==> config.mk <==
export PLATFORM = asap7
export DESIGN_NAME = hazard_scheduler
export DESIGN_NICKNAME = d
export VERILOG_FILES = /design/src/rtl/hazard_scheduler.sv
export SDC_FILE = /design/constraint.sdc
export NUM_CORES = 1
export LEC_CHECK = 0
export ABC_AREA = 1
export BUFFER_PORTS_ARGS = -buffer_cell BUFx3_ASAP7_75t_R
export CAP_MARGIN = 10
export CORE_ASPECT_RATIO = 1.4
export CORE_UTILIZATION = 30
export CORNER = BC
export DETAILED_ROUTE_END_ITERATION = 8
export GPL_TIMING_DRIVEN = 0
export SLEW_MARGIN = 5
export SYNTH_ARGS = -nofsm -noshare
export SYNTH_HDL_FRONTEND = slang
export SYNTH_SLANG_ARGS = --single-unit
export TNS_END_PERCENT = 100
==> constraint.sdc <==
# times in ps, capacitances in fF
create_clock -name clk -period 220 [get_ports clk]
set_input_delay 55 -clock clk [delete_from_list [all_inputs] [get_ports clk]]
set_output_delay 55 -clock clk [all_outputs]
set_load 0.5 [all_outputs]
==> src/rtl/hazard_scheduler.sv <==
// Hazard unit for the 5-stage core: EX forwarding, load-use stall, branch flush,
// multi-cycle data-memory wait FSM with sticky timeout and saturating perf counters.
module hazard_scheduler #(
    parameter int CNT_W       = 16,
    parameter int MEM_TIMEOUT = 64
) (
    input  logic             clk,
    input  logic             rst,
    input  logic [4:0]       Rs1D,
    input  logic [4:0]       Rs2D,
    input  logic [4:0]       Rs1E,
    input  logic [4:0]       Rs2E,
    input  logic [4:0]       RdE,
    input  logic [4:0]       RdM,
    input  logic [4:0]       RdW,
    input  logic [1:0]       ResultSrcE,
    input  logic             RegWriteM,
    input  logic             RegWriteW,
    input  logic             MemReadM,
    input  logic             MemWriteM,
    input  logic             PCSrcE,
    input  logic             dmem_ready,
    output logic [1:0]       ForwardAE,
    output logic [1:0]       ForwardBE,
    output logic             StallF,
    output logic             StallD,
    output logic             StallE,
    output logic             StallM,
    output logic             FlushD,
    output logic             FlushE,
    output logic             FlushW,
    output logic             dmem_req,
    output logic             mem_err,
    output logic [CNT_W-1:0] stall_cnt,
    output logic [CNT_W-1:0] flush_cnt
);
    localparam int WC_W = $clog2(MEM_TIMEOUT + 1);
    localparam logic [WC_W-1:0] WC_MAX  = WC_W'(MEM_TIMEOUT);
    localparam logic [WC_W-1:0] WC_LAST = WC_W'(MEM_TIMEOUT - 1);
    localparam logic [CNT_W-1:0] CNT_MAX = '1;

    typedef enum logic {IDLE, WAIT} state_t;

    state_t          state;
    logic [WC_W-1:0] wait_cnt;
    logic            memop, mem_stall, lw_stall, any_stall;

    function automatic logic [1:0] fwd_sel(input logic [4:0] rs);
        if (RegWriteM && RdM == rs && rs != 5'd0)      return 2'b10;
        else if (RegWriteW && RdW == rs && rs != 5'd0) return 2'b01;
        else                                           return 2'b00;
    endfunction

    assign ForwardAE = fwd_sel(Rs1E);
    assign ForwardBE = fwd_sel(Rs2E);

    assign memop     = MemReadM | MemWriteM;
    assign dmem_req  = memop;
    assign mem_stall = memop && !dmem_ready;
    assign lw_stall  = ResultSrcE == 2'b01 && RdE != 5'd0 && (Rs1D == RdE || Rs2D == RdE);

    // A memory stall freezes the whole front end, so a resolved branch in E is
    // held rather than flushed; W gets a bubble while M waits.
    always_comb begin
        StallF = lw_stall;
        StallD = lw_stall;
        StallE = 1'b0;
        StallM = 1'b0;
        FlushD = PCSrcE;
        FlushE = lw_stall | PCSrcE;
        FlushW = 1'b0;
        if (mem_stall) begin
            StallF = 1'b1;
            StallD = 1'b1;
            StallE = 1'b1;
            StallM = 1'b1;
            FlushD = 1'b0;
            FlushE = 1'b0;
            FlushW = 1'b1;
        end
    end

    assign any_stall = StallF | StallD | StallE | StallM;

    always_ff @(posedge clk or negedge rst) begin
        if (!rst) begin
            state     <= IDLE;
            wait_cnt  <= '0;
            mem_err   <= 1'b0;
            stall_cnt <= '0;
            flush_cnt <= '0;
        end else begin
            case (state)
                IDLE: if (mem_stall) begin
                    state    <= WAIT;
                    wait_cnt <= WC_W'(1);
                    if (MEM_TIMEOUT <= 1) mem_err <= 1'b1;
                end
                WAIT: if (dmem_ready) begin
                    state    <= IDLE;
                    wait_cnt <= '0;
                end else if (wait_cnt != WC_MAX) begin
                    wait_cnt <= wait_cnt + WC_W'(1);
                    if (wait_cnt == WC_LAST) mem_err <= 1'b1;
                end
                default: state <= IDLE;
            endcase
            if (any_stall && stall_cnt != CNT_MAX)
                stall_cnt <= stall_cnt + CNT_W'(1);
            if (PCSrcE && !mem_stall && flush_cnt != CNT_MAX)
                flush_cnt <= flush_cnt + CNT_W'(1);
        end
    end
endmodule
==> flow_metrics.env, run 1 <==
export IMPL_area_delta_synth_final_pct=36.2
export IMPL_grt_pass1_wl_mm=1.55
export IMPL_nFillCells=810
export IMPL_drc=0
export IMPL_nets=553
export IMPL_p_leak_nw=38.1
export IMPL_via_per_inst=5.37
export IMPL_numPortBuffers=89
export IMPL_ant_nets=0
export IMPL_clk_latency_ps=42
export IMPL_ys_warn_count=1
export IMPL_p_int_uw=616
export IMPL_clk_pin_slew_ps=18
export IMPL_firstDrtPassIters=2
export IMPL_worstPathMaxFanout=4
export IMPL_h_tree_depth=2
export IMPL_power_frac_seq_pct=32.3
export IMPL_hold_class="in -> async"
export IMPL_worstSetupStartpointType="input pin"
export IMPL_holdWs_ps=21.9
export IMPL_design_area_um2=63.9
export IMPL_layout_common_cells="114 x BUFx3, 55 x INVx1, 44 x XOR2x2"
export IMPL_seq_area_frac_synth_pct=33.1
export IMPL_layout_worst_path_cycle_share_pct=99.2
export IMPL_rsz0062_at_grt="yes"
export IMPL_core_um2=154
export IMPL_hold_viol=0
export IMPL_cts_root_buf="BUFx4"
export IMPL_routedWlPerCell_um=1.51
export IMPL_hpwl_um=747
export IMPL_clock_power_share_pct=18.6
export IMPL_crit_type="in -> out"
export IMPL_p_sw_uw=350
export IMPL_syn_inst=345
export IMPL_tritoncts="done"
export IMPL_switching_share_pct=36.2
export IMPL_via_count=3312
export IMPL_drv_slew=0
export IMPL_max_freq_mhz=4580
export IMPL_fin_util_pct=41.6
export IMPL_status="complete, no violations"
export IMPL_dieArea_um2=211
export IMPL_cts_buffer_depth=2
export IMPL_power_uw=966
export IMPL_vdd_drop_max_mv=4.95
export IMPL_setup_viol=0
export IMPL_p_per_area_nw_per_um2=15100
export IMPL_syn_cell_area_um2=46.9
export IMPL_endpoint_kind="output pin"
export IMPL_period_minus_slack_ps=218
export IMPL_crit_arrival_ps=163
export IMPL_skew_ps=2.02
export IMPL_avgSynthCellArea_um2=0.136
export IMPL_ys_seq_elements=41
export IMPL_die_x_um=12.6
export IMPL_fin_cells=617
export IMPL_num_io_pins=90
export IMPL_cts_num_sinks=41
export IMPL_grt_overflow=0
export IMPL_antenna_cells=0
export IMPL_grt_max_degree=42
export IMPL_die_height_um=16.8
export IMPL_dpl_cell_area_um2=59.7
export IMPL_drive_above_1_share_pct=44.8
export IMPL_crit_required_ps=165
export IMPL_grt_pass1_vias=3436
export IMPL_initial_core_util_pct=30.6
export IMPL_combPwrFrac_pct=49.1
export IMPL_drv_cap=0
export IMPL_cts_made_buffers=5
export IMPL_drt_initial_drc_count=31
export IMPL_mostFrequentLayoutCell="BUFx3"
export IMPL_worst_pin_slew_ps=102
export IMPL_synth_cell_types=31
export IMPL_rows=54
export IMPL_grtUsageTotal_pct=5.48
export IMPL_placed_cells=582
export IMPL_gp_congestion=0.530
export IMPL_relSlewSlack_pct=68.2
export IMPL_wirelength_um=929
## metal layers
layer  global-route usage (%)  up-vias  routed length, um
M1                          -     1355                  -
M2                       9.86     1783                307
M3                       11.9      142                490
M4                       2.95       32                 96
M5                       1.93        0                 34
M6                          0        0                  0
M7                          0        -                  0
## registers in the layout, indices dropped and copies added (netlist names)
register,count
stall_cnt,16
wait_cnt,7
state,1
mem_err,1
flush_cnt,16
## area by class of cell
cell class / count / area (um2) / share of cell area [%]
Buffer: 7 / 0.685 / 1.07
Clock buffer: 7 / 0.758 / 1.19
Clock inverter: 1 / 0.0729 / 0.114
Inverter: 59 / 2.65 / 4.15
Multi-Input combinational cell: 236 / 28.3 / 44.2
Sequential cell: 41 / 15.5 / 24.3
Tap cell: 108 / 3.15 / 4.93
Tie cell: 41 / 1.79 / 2.81
Timing Repair Buffer: 117 / 11.0 / 17.2
## power by group through the flow
| stage | Clock [mW] | Combinational (mW) | Sequential, mW |
|---|---|---|---|
| after global placement | 0 | 0.415 | 0.323 |
| after global routing | 0.193 | 0.498 | 0.315 |
| after floorplan | 0 | 0.290 | 0.318 |
| final | 0.180 | 0.474 | 0.312 |
| after CTS | 0.186 | 0.452 | 0.311 |
| after detailed placement | 0 | 0.418 | 0.324 |
## timing repair
item / CTS / global route
setup buffers: 10 / 17
cloned: 0 / 1
setup endpoints to repair: 16 / 17
pin swaps: 13 / 13
hold buffers: 0 / 0
gates resized for setup: 18 / 5
## through the flow
stage	setup TNS, ps	setup WS [ps]
floorplan	-9.88	-1.00
global placement	-277	-31.8
detailed placement	-321	-33.2
CTS	-7.19	-7.19
global route	-13.3	-2.52
finish	0	1.83
## critical path, stage by stage
cell	delay [ps]
BUFx3	13
XOR2x2	20
OR4x1	26
OR4x1	26
NOR2x1	9
BUFx3	12
## final timing paths
check / slack, ps / from / end / depth (start not counted)
setup / recovery: 2 / Rs1E[0] / ForwardAE[0] / 6
hold / removal: 22 / rst / stall_cnt[9] / 1
setup reg to reg: 6 / stall_cnt[1] / stall_cnt[11] / 10
hold reg to reg: 38 / mem_err / mem_err / 1
max in group asynchronous: 173 / rst / flush_cnt[12] / 1
min in group clk: 27 / dmem_ready / wait_cnt[1] / 3
## cells by family (layout without fill, tap and decap cells)
| group | after synthesis | count (layout) | share of synthesized area (%) |
|---|---|---|---|
| buffers and inverters | 67 | 191 | 7.20 |
| AOI/OAI and AO/OA | 55 | 55 | 13.3 |
| xor gates and xnor gates | 49 | 49 | 16.7 |
| and+or+nand+nor | 132 | 132 | 29.6 |
| other | 1 | 41 | 0.0932 |
| DFF | 41 | 41 | 33.1 |
## synth_stat cells
master	count	area, um2
INVx1	57	2.49
XOR2x2	44	7.06
DFFASRHQNx1	41	15.5
NOR2x1	38	3.32
NAND2x1	31	2.71
NAND2x2	21	3.06
AOI21x1	20	2.33
OAI21x1	20	2.33
AND2x2	10	0.875
AND3x1	9	0.787
AO21x1	9	0.787
OR4x1	6	0.612
XNOR2x2	5	0.802
AO22x1	4	0.525
BUFx2	4	0.292
OR5x1	4	0.467
NAND3x1	3	0.481
AND4x1	2	0.204
BUFx3	2	0.175
BUFx6f	2	0.292
NOR2x2	2	0.292
NOR3x1	2	0.321
INVx2	1	0.0583
INVx3	1	0.0729
NAND3x2	1	0.292
NOR3x2	1	0.292
OA21x2	1	0.102
OAI22x1	1	0.146
OR2x2	1	0.0875
OR3x1	1	0.0875
TIEHIx1	1	0.0437
(Power assumes the default switching activity.)
==> run 2, diff against run 1 <==
--- a/config.mk
+++ b/config.mk
@@ -11,6 +11,7 @@
 export CORE_ASPECT_RATIO = 1.4
 export CORE_UTILIZATION = 30
 export CORNER = BC
+export CTS_BUF_LIST = BUFx2_ASAP7_75t_R
 export DETAILED_ROUTE_END_ITERATION = 8
 export GPL_TIMING_DRIVEN = 0
 export SLEW_MARGIN = 5
==> run 2 against run 1 <==
  * Final cell count shrank 0.32%
  * Clock-buffer cell count is 1 lower
  * Clock skew increased by 2.1 ps
  * Total power decreased by 4.4%
  * Global-route usage barely moved
  * Sequential share of layout area up 0.14 points
  * First-iteration DRC count shrank 16%
  * Critical path type unchanged
==> flow_metrics.env, run 2 (same netlist as run 1, synthesis figures left out) <==
export IMPL_holdWs_ps=21.5
export IMPL_die_x_um=12.6
export IMPL_tritoncts="done"
export IMPL_grt_pass1_vias=3438
export IMPL_numPortBuffers=89
export IMPL_dieArea_um2=211
export IMPL_rows=54
export IMPL_via_per_inst=5.37
export IMPL_worstPathMaxFanout=4
export IMPL_m2_length_um=305
export IMPL_antenna_cells=0
export IMPL_h_tree_depth=2
export IMPL_hpwl_um=747
export IMPL_wirelength_um=928
export IMPL_drv_slew=0
export IMPL_p_per_area_nw_per_um2=14500
export IMPL_num_io_pins=90
export IMPL_period_minus_slack_ps=217
export IMPL_layout_common_cells="113 x BUFx3, 55 x INVx1, 44 x XOR2x2"
export IMPL_hold_viol=0
export IMPL_max_freq_mhz=4600
export IMPL_grt_max_degree=42
export IMPL_skew_ps=4.07
export IMPL_path_buf_inv=2
export IMPL_p_leak_nw=37.7
export IMPL_hold_class="in -> async"
export IMPL_drive_above_1_share_pct=44.8
export IMPL_status="complete, no violations"
export IMPL_crit_type="in -> out"
export IMPL_dr_wl_m4_um=96
export IMPL_core_um2=154
export IMPL_m3_length_um=491
export IMPL_crit_required_ps=165
export IMPL_worst_pin_slew_ps=102
export IMPL_nFillCells=815
export IMPL_drv_cap=0
export IMPL_initial_core_util_pct=30.6
export IMPL_grtUsageTotal_pct=5.47
export IMPL_drt_initial_drc_count=26
export IMPL_max_stage_delay_ps=26
export IMPL_dpl_cell_area_um2=59.7
export IMPL_cts_root_buf="BUFx2"
export IMPL_vdd_drop_max_mv=4.54
export IMPL_design_area_um2=63.6
export IMPL_ant_nets=0
export IMPL_relSlewSlack_pct=68.1
export IMPL_mostFrequentLayoutCell="BUFx3"
export IMPL_gp_congestion=0.530
export IMPL_final_seq_area_um2=15.5
export IMPL_cts_num_sinks=41
export IMPL_clk_pin_slew_ps=28
export IMPL_nets=551
export IMPL_worstSetupStartpointType="input pin"
export IMPL_multi_input_area_um2=28.3
export IMPL_cts_made_buffers=5
export IMPL_cp_top_family="simple AND/OR/NAND/NOR gates"
export IMPL_area_delta_synth_final_pct=35.4
export IMPL_crit_chain="BUFx3 -> XOR2x2 -> OR4x1 -> OR4x1 -> NOR2x1 -> BUFx3"
export IMPL_grt_pass1_wl_mm=1.55
export IMPL_crit_arrival_ps=162
export IMPL_via_count=3304
export IMPL_rsz0062_at_grt="yes"
export IMPL_grt_overflow=0
export IMPL_clk_latency_ps=41
export IMPL_layout_worst_path_cycle_share_pct=98.8
export IMPL_drc=0
export IMPL_firstDrtPassIters=2
export IMPL_die_height_um=16.8
export IMPL_cp_slowest_cell="OR4x1"
export IMPL_fin_util_pct=41.4
export IMPL_reg_top3="flush_cnt: 16 flops, stall_cnt: 16 flops, wait_cnt: 7 flops"
export IMPL_cts_buffer_depth=2
export IMPL_routedWlPerCell_um=1.51
export IMPL_setup_viol=0
export IMPL_endpoint_kind="output pin"
-- run 2: cell types whose count changed in the layout (fill, tap and decap cells not counted) --
cell / change
BUFx4: -5
BUFx2: +4
BUFx3: -1
BUFx8: -1
INVx2: +1
NAND2x1: -1
NAND2x2: +1
-- run 2: power breakdown --
group	internal, mW	total, mW	switching, mW
Clock	0.0408	0.138	0.0973
Sequential	0.267	0.311	0.0446
Combinational	0.266	0.474	0.209
Total	0.573	0.924	0.350
-- run 2: repair_timing --
item / 4_1_cts / 5_1_grt
setup endpoints to repair: 17 / 17
setup buffers: 10 / 16
hold buffers: 0 / 0
gates resized for setup: 19 / 5
cloned: 0 / 1
pin swaps: 13 / 14
-- run 2: worst paths after layout --
check                                     end  cells after the start  slack, ps          from
min in group clk                  wait_cnt[1]                      3         27    dmem_ready
worst max-delay path             ForwardAE[0]                      6          3       Rs1E[0]
worst max register to register  stall_cnt[11]                     10          3  stall_cnt[1]
worst min-delay path             stall_cnt[9]                      1         21           rst
worst min register to register        mem_err                      1         38       mem_err
max in group asynchronous       flush_cnt[12]                      1        171           rst
-- run 2: layout make-up --
class / count / share of cell area [%]
clock buffers: 6 / 0.688
tie cells: 41 / 2.82
repair buffers: 116 / 17.2
flip-flops and latches: 41 / 24.4
clock inverters: 2 / 0.206
well taps: 108 / 4.95
multi-input cells: 236 / 44.6
plain buffers: 6 / 0.963
inverters: 59 / 4.17
-- run 2: metal layers --
metal	GRT usage, %	share of wire [%]	up-vias
M2	9.93	33	1777
M6	0	0	0
M5	1.88	3.8	0
M3	11.9	53	144
M4	2.89	10	32
M1	-	-	1351
M7	0	0	-
-- run 2: metrics by stage --
| stage | setup TNS [ps] | power (mW) | worst slack, ps | instances |
|---|---|---|---|---|
| 3_5_place_dp | -321 | 0.741 | -33.2 | 582 |
| 4_1_cts | -7.19 | 0.907 | -7.19 | 600 |
| 5_1_grt | -39.1 | 0.964 | -7.20 | 615 |
| 6_report | 0 | 0.924 | 2.73 | 615 |
| 2_1_floorplan | -9.88 | 0.608 | -1.00 | 385 |
| 3_3_place_gp | -277 | 0.738 | -31.8 | 582 |
==> run 3, diff against run 2 <==
--- a/config.mk
+++ b/config.mk
@@ -5,7 +5,6 @@
 export SDC_FILE = /design/constraint.sdc
 export NUM_CORES = 1
 export LEC_CHECK = 0
-export ABC_AREA = 1
 export BUFFER_PORTS_ARGS = -buffer_cell BUFx3_ASAP7_75t_R
 export CAP_MARGIN = 10
 export CORE_ASPECT_RATIO = 1.4
==> run 3 against run 2 <==
  * Setup slack lost 15 ps
  * Clock power decreased by 8%
  * Register-to-register slack got worse by 15 ps
  * Global-route usage grew 0.097 points
  * Combinational power grew 14%
  * Highest routed layer unchanged
  * Critical endpoint is now stall_cnt[10]
  * Synthesized cell count down 25%
  * The flow now finishes with violations (negative setup slack)
==> flow_metrics.env, run 3 <==
export IMPL_ys_seq_elements=41
export IMPL_endpoint_kind="flop"
export IMPL_worstSetupStartpointType="flop"
export IMPL_synth_ff_type="DFFASRHQNx1"
export IMPL_via_count=2787
export IMPL_avgSynthCellArea_um2=0.147
export IMPL_firstDrtPassIters=4
export IMPL_max_stage_delay_ps=48
export IMPL_cts_buffer_depth=2
export IMPL_drv_slew=0
export IMPL_worstRegToRegCells=6
export IMPL_path_buf_inv=0
export IMPL_max_freq_mhz=4300
export IMPL_drive_above_1_share_pct=49.6
export IMPL_cp_slowest_cell="DFFASRHQNx1"
export IMPL_wirelength_um=780
export IMPL_layout_common_cells="99 x BUFx3, 44 x INVx1, 44 x XNOR2x2"
export IMPL_hold_class="in -> async"
export IMPL_power_mw=1.09
export IMPL_rows=48
export IMPL_grt_overflow=0
export IMPL_via_per_inst=5.39
export IMPL_grtUsageTotal_pct=5.56
export IMPL_fin_ws_ps=-12.4
export IMPL_relSlewSlack_pct=69.6
export IMPL_design_area_um2=54.5
export IMPL_cts_made_buffers=5
export IMPL_worst_pin_slew_ps=97.3
export IMPL_seq_area_frac_synth_pct=41.0
export IMPL_reg_top3="flush_cnt: 16 flops, stall_cnt: 16 flops, wait_cnt: 7 flops"
export IMPL_h_tree_depth=2
export IMPL_yosysTopAreaCell="DFFASRHQNx1"
export IMPL_p_per_area_nw_per_um2=19900
export IMPL_crit_type="reg -> reg"
export IMPL_core_um2=122
export IMPL_numPortBuffers=89
export IMPL_skew_ps=3.53
export IMPL_hpwl_um=628
export IMPL_gp_congestion=0.546
export IMPL_die_x_um=11.5
export IMPL_post_place_ws_ps=-31.1
export IMPL_nets=466
export IMPL_cp_startpoint="stall_cnt[2]"
export IMPL_cp_top_family="simple AND/OR/NAND/NOR gates"
export IMPL_period_minus_slack_ps=232
export IMPL_layout_worst_path_cycle_share_pct=106
export IMPL_synth_top_area_share_pct=41.0
export IMPL_worst_r2r_setup_slack_ps=-12
export IMPL_mostFrequentLayoutCell="BUFx3"
export IMPL_tns_ps=-155
export IMPL_num_io_pins=90
export IMPL_crit_required_ps=247
export IMPL_synthTopCellsByCount="46 x INVx1, 44 x XNOR2x2, 41 x DFFASRHQNx1"
export IMPL_r2r_start="stall_cnt[2]"
export IMPL_clk_latency_ps=40
export IMPL_antenna_cells=0
export IMPL_drt_initial_drc_count=24
export IMPL_drv_cap=0
export IMPL_die_height_um=15.3
export IMPL_fin_cells=517
export IMPL_crit_top_cell="OR4x1"
export IMPL_synth_cell_types=31
export IMPL_hold_buffers=0
export IMPL_worstPathMaxFanout=6
export IMPL_crit_chain="OR4x1 -> OR5x1 -> OR4x1 -> OA22x2 -> AND5x1 -> XNOR2x2"
export IMPL_drc=0
export IMPL_tritoncts="done"
export IMPL_yosysMostFrequentCell="INVx1"
export IMPL_dieArea_um2=176
export IMPL_hold_viol=0
export IMPL_clk_pin_slew_ps=25
export IMPL_violations="negative setup slack"
export IMPL_ant_nets=0
export IMPL_routedWlPerCell_um=1.51
export IMPL_cts_root_buf="BUFx2"
export IMPL_ys_warn_count=1
export IMPL_vdd_drop_max_mv=6.29
export IMPL_setup_viol=16
export IMPL_grt_pass1_wl_mm=1.28
export IMPL_initial_core_util_pct=31.0
export IMPL_status="finished with violations"
export IMPL_placed_cells=483
export IMPL_synth_area_leaders="DFFASRHQNx1 41%, XNOR2x2 19%, INVx1 5.3%, OAI21x1 3.4%, AOI21x1 3.1%"
export IMPL_syn_cell_area_um2=37.9
export IMPL_p_leak_nw=33.3
export IMPL_rsz0062_at_grt="yes"
export IMPL_dpl_cell_area_um2=50.3
export IMPL_grt_pass1_vias=2783
export IMPL_cts_num_sinks=41
export IMPL_syn_inst=258
export IMPL_cp_num_cells=6
export IMPL_area_delta_synth_final_pct=43.8
export IMPL_crit_arrival_ps=260
export IMPL_ys_async_sr_fraction_pct=100
export IMPL_grt_max_degree=42
-- run 3: layer usage --
metal / share of wire [%] / routed length [um] / global-route usage, % / vias up
M7: 0 / 0 / 0 / -
M6: 0 / 0 / 0 / 0
M5: 3.6 / 28 / 1.67 / 0
M4: 12 / 90 / 3.22 / 28
M3: 50 / 389 / 11.5 / 142
M2: 35 / 272 / 10.8 / 1498
M1: - / - / - / 1119
-- run 3: stage by stage --
step | utilization, % | hold slack, ps
finish | 44.5 | 25.2
global route | 44.5 | 25.4
CTS | 43.4 | 25.8
detailed placement | 41.1 | 37.8
global placement | 41.1 | 37.6
floorplan | - | 36.0
-- run 3: path summary, 6_finish.rpt --
path,to
max,stall_cnt[10]
min,stall_cnt[2]
max reg2reg,stall_cnt[10]
min reg2reg,mem_err
max in group asynchronous,wait_cnt[6]
min in group clk,wait_cnt[0]
-- run 3: where the power goes --
group | leakage, nW | switching, mW | internal [mW]
clock network | 0.294 | 0.0886 | 0.0382
logic | 28.1 | 0.206 | 0.334
registers | 4.88 | 0.0632 | 0.356
total | 33.3 | 0.358 | 0.728
-- run 3: area by class of cell --
| class | instances | area [um2] |
|---|---|---|
| Buffer | 9 | 0.787 |
| Clock inverter | 1 | 0.0583 |
| Tie cell | 41 | 1.79 |
| Tap cell | 96 | 2.80 |
| Multi-Input combinational cell | 161 | 19.7 |
| Timing Repair Buffer | 116 | 11.3 |
| Inverter | 46 | 2.04 |
| Fill cell | 611 | 68.0 |
| Sequential cell | 41 | 15.5 |
| Clock buffer | 6 | 0.437 |
-- run 3: timing repair --
action                                  in CTS  in global routing
pin swaps                                   15                 21
gates cloned                                 1                  0
gates resized for setup                     16                 21
endpoints found under the setup margin      23                 25
setup buffers                               19                  7
-- run 3: kinds of logic (layout without fill, tap and decap cells) --
group,count (synthesis),in the layout,synth area share (%)
AOI/OAI and AO/OA,36,36,10.8
other,1,41,0.115
DFF,41,41,41.0
buffers and inverters,55,178,7.23
and+or+nand+nor,77,77,20.4
xor gates and xnor gates,48,48,20.5
-- run 3: worst register-to-register path, stage delays in order (launching register included) --
cell and delay (ps):
DFFASRHQNx1 48, OR4x1 35, OR5x1 38, OR4x1 27
OA22x2 28, AND5x1 24, XNOR2x2 21
